## src/rtl/load_store_unit_pkg.sv

```systemverilog
// Shared types and decode helpers for the load/store unit.
package riscv_lsu_pkg;

  localparam logic [2:0] F3_B  = 3'b000;
  localparam logic [2:0] F3_H  = 3'b001;
  localparam logic [2:0] F3_W  = 3'b010;
  localparam logic [2:0] F3_BU = 3'b100;
  localparam logic [2:0] F3_HU = 3'b101;

  typedef enum logic {IDLE, BUS} lsu_state_t;

  typedef enum logic [1:0] {
    ERR_NONE     = 2'd0,
    ERR_MISALIGN = 2'd1,
    ERR_ILLEGAL  = 2'd2,
    ERR_TIMEOUT  = 2'd3
  } err_cause_t;

  function automatic logic f3_legal(input logic we, input logic [2:0] f3);
    if (we) return (f3 == F3_B) || (f3 == F3_H) || (f3 == F3_W);
    return (f3 == F3_B) || (f3 == F3_H) || (f3 == F3_W) || (f3 == F3_BU) || (f3 == F3_HU);
  endfunction

  function automatic logic addr_misaligned(input logic [2:0] f3, input logic [1:0] offset);
    case (f3)
      F3_H, F3_HU: return offset[0];
      F3_W:        return offset != 2'b00;
      default:     return 1'b0;
    endcase
  endfunction

endpackage

```

## src/rtl/lsu_load_align.sv

```systemverilog
// Extracts and extends the addressed byte/half/word from a 32-bit bus read.
module lsu_load_align
  import riscv_lsu_pkg::*;
(
  input  logic [31:0] rdata,
  input  logic [1:0]  offset,
  input  logic [2:0]  funct3,
  output logic [31:0] result
);

  logic [31:0] shifted;

  always_comb begin
    shifted = rdata >> {offset, 3'b000};
    case (funct3)
      F3_B:    result = {{24{shifted[7]}}, shifted[7:0]};
      F3_BU:   result = {24'd0, shifted[7:0]};
      F3_H:    result = {{16{shifted[15]}}, shifted[15:0]};
      F3_HU:   result = {16'd0, shifted[15:0]};
      F3_W:    result = rdata;
      default: result = '0;
    endcase
  end

endmodule

```

## src/rtl/load_store_unit.sv

```systemverilog
// Memory-stage load/store unit: one outstanding data-bus access, load formatting,
// and misalign/illegal/timeout error reporting.
module load_store_unit
  import riscv_lsu_pkg::*;
#(
  parameter int TIMEOUT = 16,
  parameter int XLEN    = 32
) (
  input  logic            clk,
  input  logic            rst,
  input  logic            req_valid,
  output logic            req_ready,
  input  logic            req_we,
  input  logic [2:0]      req_funct3,
  input  logic [XLEN-1:0] req_addr,
  input  logic [XLEN-1:0] req_wdata,
  output logic            dbus_req,
  output logic            dbus_we,
  output logic [XLEN-1:0] dbus_addr,
  output logic [3:0]      dbus_be,
  output logic [XLEN-1:0] dbus_wdata,
  input  logic            dbus_ack,
  input  logic [XLEN-1:0] dbus_rdata,
  output logic            rsp_valid,
  output logic [XLEN-1:0] rsp_data,
  output logic            err_valid,
  output logic [1:0]      err_cause
);

  localparam int CW = (TIMEOUT > 1) ? $clog2(TIMEOUT) : 1;

  lsu_state_t      state_reg, state_next;
  logic [CW-1:0]   cnt_reg, cnt_next;
  logic [2:0]      f3_reg, f3_next;
  logic [1:0]      off_reg, off_next;
  logic            req_next, we_next, rsp_valid_next, err_valid_next;
  logic [3:0]      be_next;
  logic [XLEN-1:0] addr_next, wdata_next, rsp_data_next, load_result;
  err_cause_t      cause_next;
  logic            timeout_hit;

  lsu_load_align u_align (
    .rdata  (dbus_rdata),
    .offset (off_reg),
    .funct3 (f3_reg),
    .result (load_result)
  );

  // TIMEOUT of 0 never fires; the counter simply wraps.
  assign timeout_hit = (TIMEOUT > 0) && (int'(cnt_reg) == TIMEOUT - 1);
  assign req_ready   = (state_reg == IDLE);

  always_comb begin
    state_next     = state_reg;
    cnt_next       = cnt_reg;
    f3_next        = f3_reg;
    off_next       = off_reg;
    req_next       = dbus_req;
    we_next        = dbus_we;
    addr_next      = dbus_addr;
    be_next        = dbus_be;
    wdata_next     = dbus_wdata;
    rsp_valid_next = 1'b0;
    rsp_data_next  = rsp_data;
    err_valid_next = 1'b0;
    cause_next     = err_cause_t'(err_cause);
    case (state_reg)
      IDLE: begin
        if (req_valid) begin
          if (!f3_legal(req_we, req_funct3)) begin
            err_valid_next = 1'b1;
            cause_next     = ERR_ILLEGAL;
          end else if (addr_misaligned(req_funct3, req_addr[1:0])) begin
            err_valid_next = 1'b1;
            cause_next     = ERR_MISALIGN;
          end else begin
            state_next = BUS;
            cnt_next   = '0;
            f3_next    = req_funct3;
            off_next   = req_addr[1:0];
            req_next   = 1'b1;
            we_next    = req_we;
            addr_next  = {req_addr[XLEN-1:2], 2'b00};
            // Loads also get size-accurate byte enables.
            case (req_funct3[1:0])
              2'b00: begin
                be_next    = 4'b0001 << req_addr[1:0];
                wdata_next = {4{req_wdata[7:0]}};
              end
              2'b01: begin
                be_next    = req_addr[1] ? 4'b1100 : 4'b0011;
                wdata_next = {2{req_wdata[15:0]}};
              end
              default: begin
                be_next    = 4'b1111;
                wdata_next = req_wdata;
              end
            endcase
          end
        end
      end
      BUS: begin
        if (dbus_ack) begin
          state_next     = IDLE;
          req_next       = 1'b0;
          rsp_valid_next = 1'b1;
          rsp_data_next  = dbus_we ? '0 : load_result;
        end else if (timeout_hit) begin
          state_next     = IDLE;
          req_next       = 1'b0;
          err_valid_next = 1'b1;
          cause_next     = ERR_TIMEOUT;
        end else begin
          cnt_next = cnt_reg + 1'b1;
        end
      end
      default: state_next = IDLE;
    endcase
  end

  always_ff @(posedge clk or posedge rst) begin
    if (rst) begin
      state_reg  <= IDLE;
      cnt_reg    <= '0;
      f3_reg     <= '0;
      off_reg    <= '0;
      dbus_req   <= 1'b0;
      dbus_we    <= 1'b0;
      dbus_addr  <= '0;
      dbus_be    <= '0;
      dbus_wdata <= '0;
      rsp_valid  <= 1'b0;
      rsp_data   <= '0;
      err_valid  <= 1'b0;
      err_cause  <= '0;
    end else begin
      state_reg  <= state_next;
      cnt_reg    <= cnt_next;
      f3_reg     <= f3_next;
      off_reg    <= off_next;
      dbus_req   <= req_next;
      dbus_we    <= we_next;
      dbus_addr  <= addr_next;
      dbus_be    <= be_next;
      dbus_wdata <= wdata_next;
      rsp_valid  <= rsp_valid_next;
      rsp_data   <= rsp_data_next;
      err_valid  <= err_valid_next;
      err_cause  <= cause_next;
    end
  end

endmodule

```

## config.mk

```make
export PLATFORM = ihp-sg13g2
export DESIGN_NAME = load_store_unit
export DESIGN_NICKNAME = d
export VERILOG_FILES = /design/src/rtl/load_store_unit_pkg.sv /design/src/rtl/lsu_load_align.sv /design/src/rtl/load_store_unit.sv
export SDC_FILE = /design/constraint.sdc
export NUM_CORES = 1
export LEC_CHECK = 0
export ABC_AREA = 1
export BUFFER_PORTS_ARGS = -buffer_cell sg13g2_buf_2
export CAP_MARGIN = 20
export CORE_UTILIZATION = 40
export CTS_BUF_LIST = sg13g2_buf_8
export DETAILED_ROUTE_END_ITERATION = 12
export PLACE_DENSITY_LB_ADDON = 0.3
export SLEW_MARGIN = 20
export SYNTH_ARGS = -nofsm -noshare
export SYNTH_HDL_FRONTEND = slang
export SYNTH_SLANG_ARGS = --single-unit
```

## constraint.sdc

```tcl
create_clock -name clk -period 2.2 [get_ports clk]
set_input_delay 0.11 -clock clk [delete_from_list [all_inputs] [get_ports clk]]
set_output_delay 0.11 -clock clk [all_outputs]
set_load 0.03 [all_outputs]
```

Yosys cells after proc, flatten, opt, wreduce, memory -nomap -nowiden --
Cells that the tools add are included.
Storage, ports and cells: flip-flop bits (word level) 114, input bits 104, output and inout bits 107
Operators by class: add/sub/neg operators 1, reductions and logical operators 14, muxes and demuxes 48, bitwise operators 2, shifts and indexed selects 2, eq/ne operators 18
Operators with widths (count):
- $pmux W32 S5 | 1
- $pmux W32 S2 | 1
- $mux W32 | 1
- $shr A32 B5 Y16 | 1
- $mux W1 | 27
- $mux W4 | 6
- $pmux W4 S2 | 2
- $eq A3 B3 Y1 const B | 4
- $reduce_and A4 Y1 | 3
- $mux W2 | 5
- $ne A2 B2 Y1 const B | 4
- $pmux W1 S2 | 4
- $eq A3 B1 Y1 const B | 2
- $eq A3 B2 Y1 const B | 2
- $logic_not A3 Y1 | 2
- $ne A3 B2 Y1 const B | 2
- $reduce_and A5 Y1 | 1
- $add A4 B1 Y4 const B | 1
- $eq A4 B1 Y1 const B | 1
- $logic_or A1 B1 Y1 | 4
- $ne A2 B1 Y1 const B | 2
- $pmux W2 S2 | 1
- $shl A1 B2 Y4 const A | 1
- $eq A2 B1 Y1 const B | 1
- other kinds (5) | 6

Longest topological paths before layout --
Gate-level depths: netlist of run 1.
depth in word-level cells 15, gate-level depth with buffers 11, depth with buffers taken out 8

Hierarchy --
A second synthesis of run 1 with hierarchy kept.
Unflattened totals: cells, all modules 717, area, all modules 10804.7 um^2
Modules (own cells, without submodules):
- load_store_unit | cells an instance 534, area each 9120.9 um^2, times used 1, seq. area each 5584.7 um^2
- lsu_load_align | cells an instance 183, area each 1683.8 um^2, times used 1, seq. area each 0.0 um^2

Worst setup path after synthesis of run 1 --
No wires, ideal clock.
kind input -> register, from input port req_funct3[1], to register dbus_wdata[10], cell stages on the path 9, arrival time 0.865 ns, path slack 1.208 ns, library setup time 0.127 ns, path through buf_4 > o21ai_1 > nand2_2 > inv_2 > nand4_1 > buf_8 > buf_16 > buf_8 > o21ai_1
Between the ends: cells in the longest elaborated chain, start to end 9
Ends and longest elaborated chain:
- from (decl) | RTL line load_store_unit.sv:14 | input logic [2:0] req_funct3,
- branches (longest 9 deep; another with $reduce_and A4 Y1)
- to (signal assigned) | RTL line load_store_unit.sv:145 | dbus_wdata <= wdata_next;
- to (decl) | RTL line load_store_unit.sv:21 | output logic [XLEN-1:0] dbus_wdata,
Several ways; the timed one is not identified. The select of a mux whose other input is x is not followed. A chain may end at the register's enable or synchronous reset.

Final worst setup path of run 1 --
from input port req_we, to register dbus_addr[8]
Between the ends: cells in the longest elaborated chain, start to end 7
Ends and longest elaborated chain:
- from (decl) | RTL line load_store_unit.sv:13 | input logic req_we,
- $mux W1 | RTL line load_store_unit_pkg.sv:20 | if (we) return (f3 == F3_B) || (f3 == F3_H) || (f3 == F3_W);
- $mux W1 | RTL line load_store_unit.sv:69 | if (req_valid) begin
- $mux W1 | RTL line load_store_unit.sv:67 | case (state_reg)
- $mux W1 | RTL line load_store_unit_pkg.sv:21 | return (f3 == F3_B) || (f3 == F3_H) || (f3 == F3_W) || (f3 == F3_BU) || (f3 == F3_HU);
- $mux W1 | RTL line load_store_unit.sv:69
- $mux W1 | RTL line load_store_unit.sv:67
- $reduce_and A4 Y1 (no line)
- to (signal assigned) | RTL line load_store_unit.sv:143 | dbus_addr <= addr_next;
- to (decl) | RTL line load_store_unit.sv:19 | output logic [XLEN-1:0] dbus_addr,
Every way passes these cells. The select of a mux whose other input is x is not followed.

==> results of run 1 <==
==> cell usage in the layout, fill, tap and decap left out <==
cell type,synthesis,routed
inv_1,76,89
nor2_2,1,1
buf_1,19,77
nand4_1,3,3
nand3_1,41,41
inv_2,3,4
nor2b_1,4,4
buf_8,6,49
nand2_2,3,3
nor2_1,34,34
a21oi_1,29,29
dlygate4sd3_1,0,32
o21ai_1,104,104
nand2b_1,1,1
a22oi_1,1,1
buf_2,17,214
a221oi_1,8,8
tielo,1,2
nand2_1,266,266
dfrbpq_1,114,114
nor3_1,3,3
==> cell type report <==
cell class	count	area share (%)
inverters	79	3.05
repair buffers	323	21.1
clock buffers	49	8.07
tie cells	2	0.101
multi-input cells	498	28.1
clock inverters	14	0.532
flip-flops and latches	114	39.0
==> logic make-up after synthesis <==
kind of cell / synth area share (%)
simple gates: 25.5
buf+inv: 9.18
flops: 52.7
other cells: 0.0685
compound gates: 12.6
==> power breakdown <==
| group | internal, mW | total [mW] | switching, mW |
|---|---|---|---|
| Combinational | 0.946 | 2.74 | 1.79 |
| Sequential | 3.95 | 4.25 | 0.293 |
| Clock | 1.64 | 2.38 | 0.737 |
| Total | 6.54 | 9.37 | 2.82 |
==> metal layers <==
metal	share of wire, %	up-vias	track usage (%)
Metal5	0	-	0
Metal4	2.9	0	0
Metal3	45	106	14.4
Metal2	52	2497	21.6
Metal1	-	3108	-
==> path summary, 6_finish.rpt <==
check / startpoint / end / slack [ns] / depth (start not counted)
worst min register to register: dbus_addr[24] / dbus_addr[24] / 0.29 / 2
worst min-delay path: req_funct3[2] / f3_reg[2] / 0.02 / 3
max in group asynchronous: rst / rsp_data[15] / 1.45 / 5
worst max register to register: state_reg / dbus_addr[8] / 0.66 / 7
min in group asynchronous: rst / rsp_data[12] / 0.30 / 3
worst max-delay path: req_we / dbus_addr[8] / 0.58 / 9
==> critical path, stage by stage <==
cell and delay (ns):
dlygate4sd3_1 0.36, buf_2 0.08, o21ai_1 0.11, nand2_2 0.10
inv_2 0.04, nand4_1 0.46, buf_2 0.25, buf_1 0.15
o21ai_1 0.11
==> run metrics, run 1 <==
kind of end point of the critical path=flop; Max Cap Viol=0; largest area contributor in the netlist=dfrbpq_1; final setup vio count=0; HPWL Detailed=between 20,000 and 25,000 um; global route overflow=0; Antenna Nets Post-Route=0; Worst Setup Start Kind=primary input; routed vias/inst=roughly 5.3; NumNets Final=between 1,000 and 1,500; Worst Tran Pin Value=0.573 ns; wire length on Metal3=~12,000 um; Initial Utilization=41.1%; Post-CTS Repair Setup Buffers=0; Clock Path Buffers=3; Hold Buf Count CTS=31; failing checks=fanout limit; wire per inst=24.4 um; Metal4 wire len=753 um; final hold violations=0; status=complete, but fails checks; final worst setup slack=around 0.58 ns; Leak=804 nW; tap cell count=0; vias post-DR=about 5,700; setup TNS=0 ns; Worst-path clk slew=about 0.020 ns; Commonest cells post-synth=nand2_1 (266), dfrbpq_1 (114), o21ai_1 (104), inv_1 (76), nand3_1 (41); Slew headroom=77.1%; Critical Path Fanout Max=8; vias in the first global route=between 5,000 and 6,000; 1st-pass router iterations=4; All-Layer GR Usage=under 10%; Die Height=198 um; post-route insts no fill=approximately 1,100; hold slack=approximately 0.021 ns; Post-Place Cells=984; Final Max Slew Viols=0; overall power=around 9.4 mW; PortBufs=208; die width=around 200 um; Die Area=39,100 um^2; crit path time final=around 1.6 ns; Post-Route WL=26,300 um; dpl cell area=~13,000 um^2; Yosys reg bits=114; Worst Path Required=2.36 ns; Fillers=between 1,500 and 2,000; max-fanout violation count=1; Syn. warnings=1; Site Rows=42; share of cells above drive strength 1=25.1%; power per cell area=roughly 650 nW/um^2; RSZ-0062 raised after global routing=no; worst slack, placed=approximately 0.46 ns; clk sinks=114; initial antenna violation count=0; post-synthesis sequential area ratio=a little over half; WS Path Type=in -> reg; Max VDD drop=~0.016 V; routability cong.=~0.58; antenna cell count=0; CTS root buf=buf_8; Yosys cell types=22; CTS tree=built; routed length on Metal2=~14,000 um; post-route cell area=approximately 14,000 um^2; area delta synth->final=35.2%; synthesized area per cell=around 14 um^2; biggest registers after layout=dbus_wdata x32, rsp_data x32, dbus_addr x30; H-tree Lvls=5; Post-Syn Area=~11,000 um^2; post-CTS sizing=0; final worst path period share=between 70% and 80%; Setup Skew=0.00358 ns; top post-synthesis cells by area=dfrbpq_1 (53%), nand2_1 (18%), o21ai_1 (8.9%); HP Class=in -> reg; FF+latch area=around 5600 um^2; area of the multi-input gates=4030 um^2; most frequent cell after synthesis=nand2_1; Syn Inst Count=739; Synth top area share=52.7%; iteration-0 DRC count of the detailed router=218; drt drc=0; fmax=between 600 and 700 MHz; pin count of the biggest net entering global routing=17; first-pass GRT wire length=between 30,000 and 40,000 um; CP arrival=roughly 1.8 ns; Primary FF master, synth=dfrbpq_1; Inserted Clock Buffers=49; area of the core=between 20,000 and 30,000 um^2; Worst-Skew Late Latency=around 0.3 ns; Ports=approximately 210; final core utilization=between 50% and 60%
No activity file was read; power rests on OpenSTA's default activity.
==> inputs of run 2 (changes only) <==
Clock period 2.2 ns to 1.4 ns, I/O delays scaled along.
==> run 2 against run 1 <==
Against the previous run: wire length is 1.8% higher; via count up 4.0%; register-to-register slack lost 0.47 ns; setup slack lost 0.42 ns; critical path depth is 1 higher; flip-flop and latch count unchanged; global-route usage up 0.32 points; the run still ends with fanout limit unresolved; largest power group unchanged.
==> run metrics, run 2 (same netlist as run 1, synthesis figures left out) <==
Fillers=1,437; Inserted Clock Buffers=slightly below 50; biggest registers after layout=dbus_wdata x32, rsp_data x32, dbus_addr x30; max-fanout violation count=1; Die Height=about 200 um; WS Path Type=in -> reg; Die Area=39,100 um^2; clk sinks=around 110; routed length on Metal2=14,000 um; Final Max Slew Viols=0; Worst Setup Start Kind=primary input; area of the core=between 20,000 and 30,000 um^2; Clock Path Buffers=3; power per cell area=between 1000 and 1500 nW/um^2; Max stage delay cell, worst path=dlygate4sd3_1; Max VDD drop=between 0.03 and 0.04 V; routability cong.=0.584; Worst-Skew Late Latency=approximately 0.30 ns; area delta synth->final=39.3%; first-pass GRT wire length=between 40,000 and 50,000 um; All-Layer GR Usage=a little under a tenth; Worst Tran Pin Value=approximately 0.26 ns; Antenna Nets Post-Route=0; crit path time final=between 1 and 1.5 ns; final worst setup slack=about 0.16 ns; Metal4 wire len=641 um; final setup vio count=0; H-tree Lvls=5; Critical Path Fanout Max=8; status=complete, but fails checks; initial antenna violation count=0; Leak=slightly below 800 nW; Post-Route WL=roughly 27,000 um; most common cell after layout, fill and taps aside=nand2_1; tap cell count=0; post-CTS sizing=0; vias in the first global route=6,075; failing checks=fanout limit; routed vias/inst=roughly 5.4; PortBufs=208; worst slack, placed=approximately 0.19 ns; HPWL Detailed=between 20,000 and 25,000 um; HP Class=in -> reg; kind of end point of the critical path=flop; Max Cap Viol=0; Worst Path Required=roughly 1.6 ns; worst-path cell chain=dlygate4sd3_1 -> buf_2 -> a21oi_1 -> nand2_2 -> inv_2 -> nand4_1 -> buf_4 -> buf_2 -> buf_1 -> o21ai_1; antenna cell count=0; commonest non-fill, non-tap cells in the layout=nand2_1 (266), buf_2 (215), dfrbpq_1 (114); crit-path max cell delay=between 0.3 and 0.4 ns; NumNets Final=roughly 1,200; CP arrival=roughly 1.4 ns; dpl cell area=12,700 um^2; final worst path period share=between 80% and 90%; Worst-path clk slew=0.02 ns; die width=198 um; setup TNS=0 ns; share of cells above drive strength 1=24.8%; fmax=approximately 810 MHz; CTS root buf=buf_8; RSZ-0062 raised after global routing=no; Ports=around 210; CTS tree=built; pin count of the biggest net entering global routing=17; Setup Skew=slightly below 0.008 ns; wire length on Metal3=around 12,000 um; wire per inst=between 20 and 25 um; Initial Utilization=41.1%; drt drc=0; post-route cell area=about 15,000 um^2; final hold violations=0; 1st-pass router iterations=4; vias post-DR=roughly 5,900; Site Rows=42; Slew headroom=89.7%; Crit path top cell by count=buf_2; global route overflow=0; iteration-0 DRC count of the detailed router=around 250
## run 2: changes by cell type in the layout (fill, tap and decap cells not counted)
cell and delta:
buf_1 +4, buf_4 +3, buf_2 +1, dlygate4sd3_1 +22
## run 2: what timing repair did
item | 4_1_cts | 5_1_grt
setup buffers | 0 | 0
endpoints found under the hold margin | 53 | 1
hold buffers | 53 | 1
## run 2: stage by stage
step | instances | hold WS (ns) | total power [mW] | utilization (%)
after floorplan | 740 | 0.180 | 9.40 | -
after global placement | 992 | 0.244 | 10.9 | 49.1
after detailed placement | 992 | 0.245 | 11.0 | 49.1
after CTS | 1108 | 0.00216 | 14.9 | 57.3
after global routing | 1109 | 0.0109 | 15.6 | 57.3
final | 1109 | 0.0213 | 14.8 | 57.3
## run 2: worst max-delay path, delay by kind of cell
family,cells,cell delay (ns)
AOI/OAI and AO/OA,2,0.23
buffers and inverters,6,0.90
and+or+nand+nor,2,0.19
## run 2: per-layer routing
layer	track usage [%]	share of wire (%)	vias up
Metal1	-	-	3171
Metal3	15.0	45	119
Metal5	0	0	-
Metal4	0.0794	2.4	0
Metal2	22.2	52	2649
## run 2: cell type report
cell class | instances | area [um^2] | share of cell area [%]
clock buffers | 49 | 1160 | 7.83
clock inverters | 14 | 76.2 | 0.516
inverters | 79 | 437 | 2.96
multi-input cells | 498 | 4030 | 27.3
flip-flops and latches | 114 | 5580 | 37.8
tie cells | 2 | 14.5 | 0.0983
repair buffers | 353 | 3460 | 23.5
## run 2: path summary, 6_finish.rpt
check                         startpoint       endpoint  slack (ns)  cells past startpoint
max reg2reg                    state_reg  dbus_addr[23]        0.19                      8
max in group asynchronous            rst   rsp_data[12]        0.84                      4
min in group asynchronous            rst      state_reg        0.16                      3
min                        dbus_rdata[7]    rsp_data[7]        0.02                      3
max                        req_funct3[0]  dbus_addr[23]        0.16                     10
min reg2reg                 dbus_addr[6]   dbus_addr[6]        0.29                      2
## run 2: where the power goes
group / internal (mW) / switching, mW
Combinational: 1.54 / 2.82
Sequential: 6.21 / 0.456
Clock: 2.58 / 1.18
Total: 10.3 / 4.46
==> inputs of run 3 (changes only) <==
Settings changed: PLACE_DENSITY_LB_ADDON 0.3 to 0.12.
==> run 3 against run 2 <==
Against the previous run: critical path depth rose by 1; largest power group unchanged; highest routed layer unchanged; wire length is 0.67% lower; the flow still finishes with violations (fanout limit); first-iteration DRC count grew 18%; sequential share of layout area decreased by 0.43 points; largest cell class unchanged; clock power hardly changed; critical path type unchanged; cell count is 0.99% higher; hold slack got worse by 0.015 ns; via count fell by 2.0%.
==> run metrics, run 3 (same netlist as run 1, synthesis figures left out) <==
status=complete, but fails checks; failing checks=fanout limit; Worst Setup Start Kind=primary input; die width=198 um; kind of end point of the critical path=flop; Worst Path Required=between 1.5 and 2 ns; Final Max Slew Viols=0; area of the core=around 26,000 um^2; Die Area=39,100 um^2; 1st-pass router iterations=4; Die Height=just under 200 um; setup TNS=0 ns; Slew headroom=89.4%; worst slack, placed=0.136 ns; final worst path period share=between 90% and 100%; final setup vio count=0; tap cell count=0; area delta synth->final=40.9%; CP arrival=approximately 1.5 ns; Max Cap Viol=0; worst reg2reg path depth=9; All-Layer GR Usage=under 10%; final worst setup slack=~0.11 ns; first-pass GRT wire length=between 40,000 and 50,000 um; NumNets Final=roughly 1,200; RSZ-0062 raised after global routing=no; CTS root buf=buf_8; global route overflow=0; Worst-path clk slew=~0.020 ns; antenna cell count=0; post-CTS sizing=0; hold path cells=3; Antenna Nets Post-Route=0; overall power=14.8 mW; Post-Route WL=26,600 um; HPWL Detailed=20,600 um; max-fanout violation count=1; wire per inst=approximately 24 um; initial antenna violation count=0; drt drc=0; HP Class=in -> reg; WS Path Type=in -> reg; routability cong.=about 0.55; H-tree Lvls=5; iteration-0 DRC count of the detailed router=~290; Clock Path Buffers=3; Initial Utilization=41.1%; final hold violations=0; fmax=roughly 780 MHz; vias in the first global route=roughly 6,000; power per cell area=just under 1000 nW/um^2; Setup Skew=0.00686 ns; Ports=211; Site Rows=42; Worst Tran Pin Value=~0.27 ns; CTS tree=built; routed vias/inst=5.20; share of cells above drive strength 1=25.5%; crit path time final=around 1.3 ns; biggest registers after layout=dbus_wdata x32, rsp_data x32, dbus_addr x30; Worst-Skew Late Latency=around 0.30 ns; Max VDD drop=around 0.032 V; Critical Path Fanout Max=8; Inserted Clock Buffers=49; commonest non-fill, non-tap cells in the layout=nand2_1 (266), buf_2 (220), dfrbpq_1 (114); vias post-DR=just under 6,000; clk sinks=114; Leak=just under 800 nW; pin count of the biggest net entering global routing=17; most common cell after layout, fill and taps aside=nand2_1; PortBufs=208
run 3: through the flow:
step                      instance area, um^2  utilization (%)  hold slack, ns  instances
final                                   14900             58.0         0.00634       1120
after global routing                    14900             58.0          0.0109       1120
after CTS                               14900             57.7         0.00200       1114
after detailed placement                12700             49.4           0.246        994
after global placement                  12700             49.3           0.245        993
after floorplan                         10600                -           0.180        740
run 3: final cells by class:
type                    count  area, um^2
multi-input cells         498        4030
inverters                  79         437
clock buffers              49        1160
repair buffers            364        3630
clock inverters            14        76.2
tie cells                   2        14.5
flip-flops and latches    114        5580
fillers                  1445       10800
run 3: repair_timing:
item,CTS,global route
hold buffers,57,0
endpoints found under the hold margin,57,0
setup buffers,0,6
setup endpoints to repair,0,8
run 3: worst max-delay path, cell delays in order:
cell and delay [ns]:
dlygate4sd3_1 0.36, buf_2 0.10, a21oi_1 0.09, nand2_2 0.09, inv_2 0.04, nand4_1 0.13, buf_4 0.14, buf_4 0.10
buf_2 0.08, buf_1 0.13, o21ai_1 0.11
run 3: power breakdown:
| part | internal, mW | switching, mW |
|---|---|---|
| registers | 6.21 | 0.461 |
| clock network | 2.58 | 1.17 |
| logic | 1.59 | 2.82 |
run 3: routing by layer:
| layer | global-route usage (%) | up-vias | wire, um |
|---|---|---|---|
| Metal1 | - | 3187 | - |
| Metal2 | 22.3 | 2566 | 14400 |
| Metal3 | 14.4 | 66 | 11800 |
| Metal4 | 0.0227 | 0 | 355 |
| Metal5 | 0 | - | 0 |
run 3: final timing paths:
path / start / to / slack (ns)
hold / removal: req_addr[0] / off_reg[0] / 0.006
min in group asynchronous: rst / dbus_addr[17] / 0.06
setup reg to reg: state_reg / dbus_wdata[15] / 0.14
setup / recovery: req_funct3[0] / dbus_wdata[15] / 0.11
max in group asynchronous: rst / dbus_wdata[9] / 0.82
hold reg to reg: dbus_addr[27] / dbus_addr[27] / 0.28
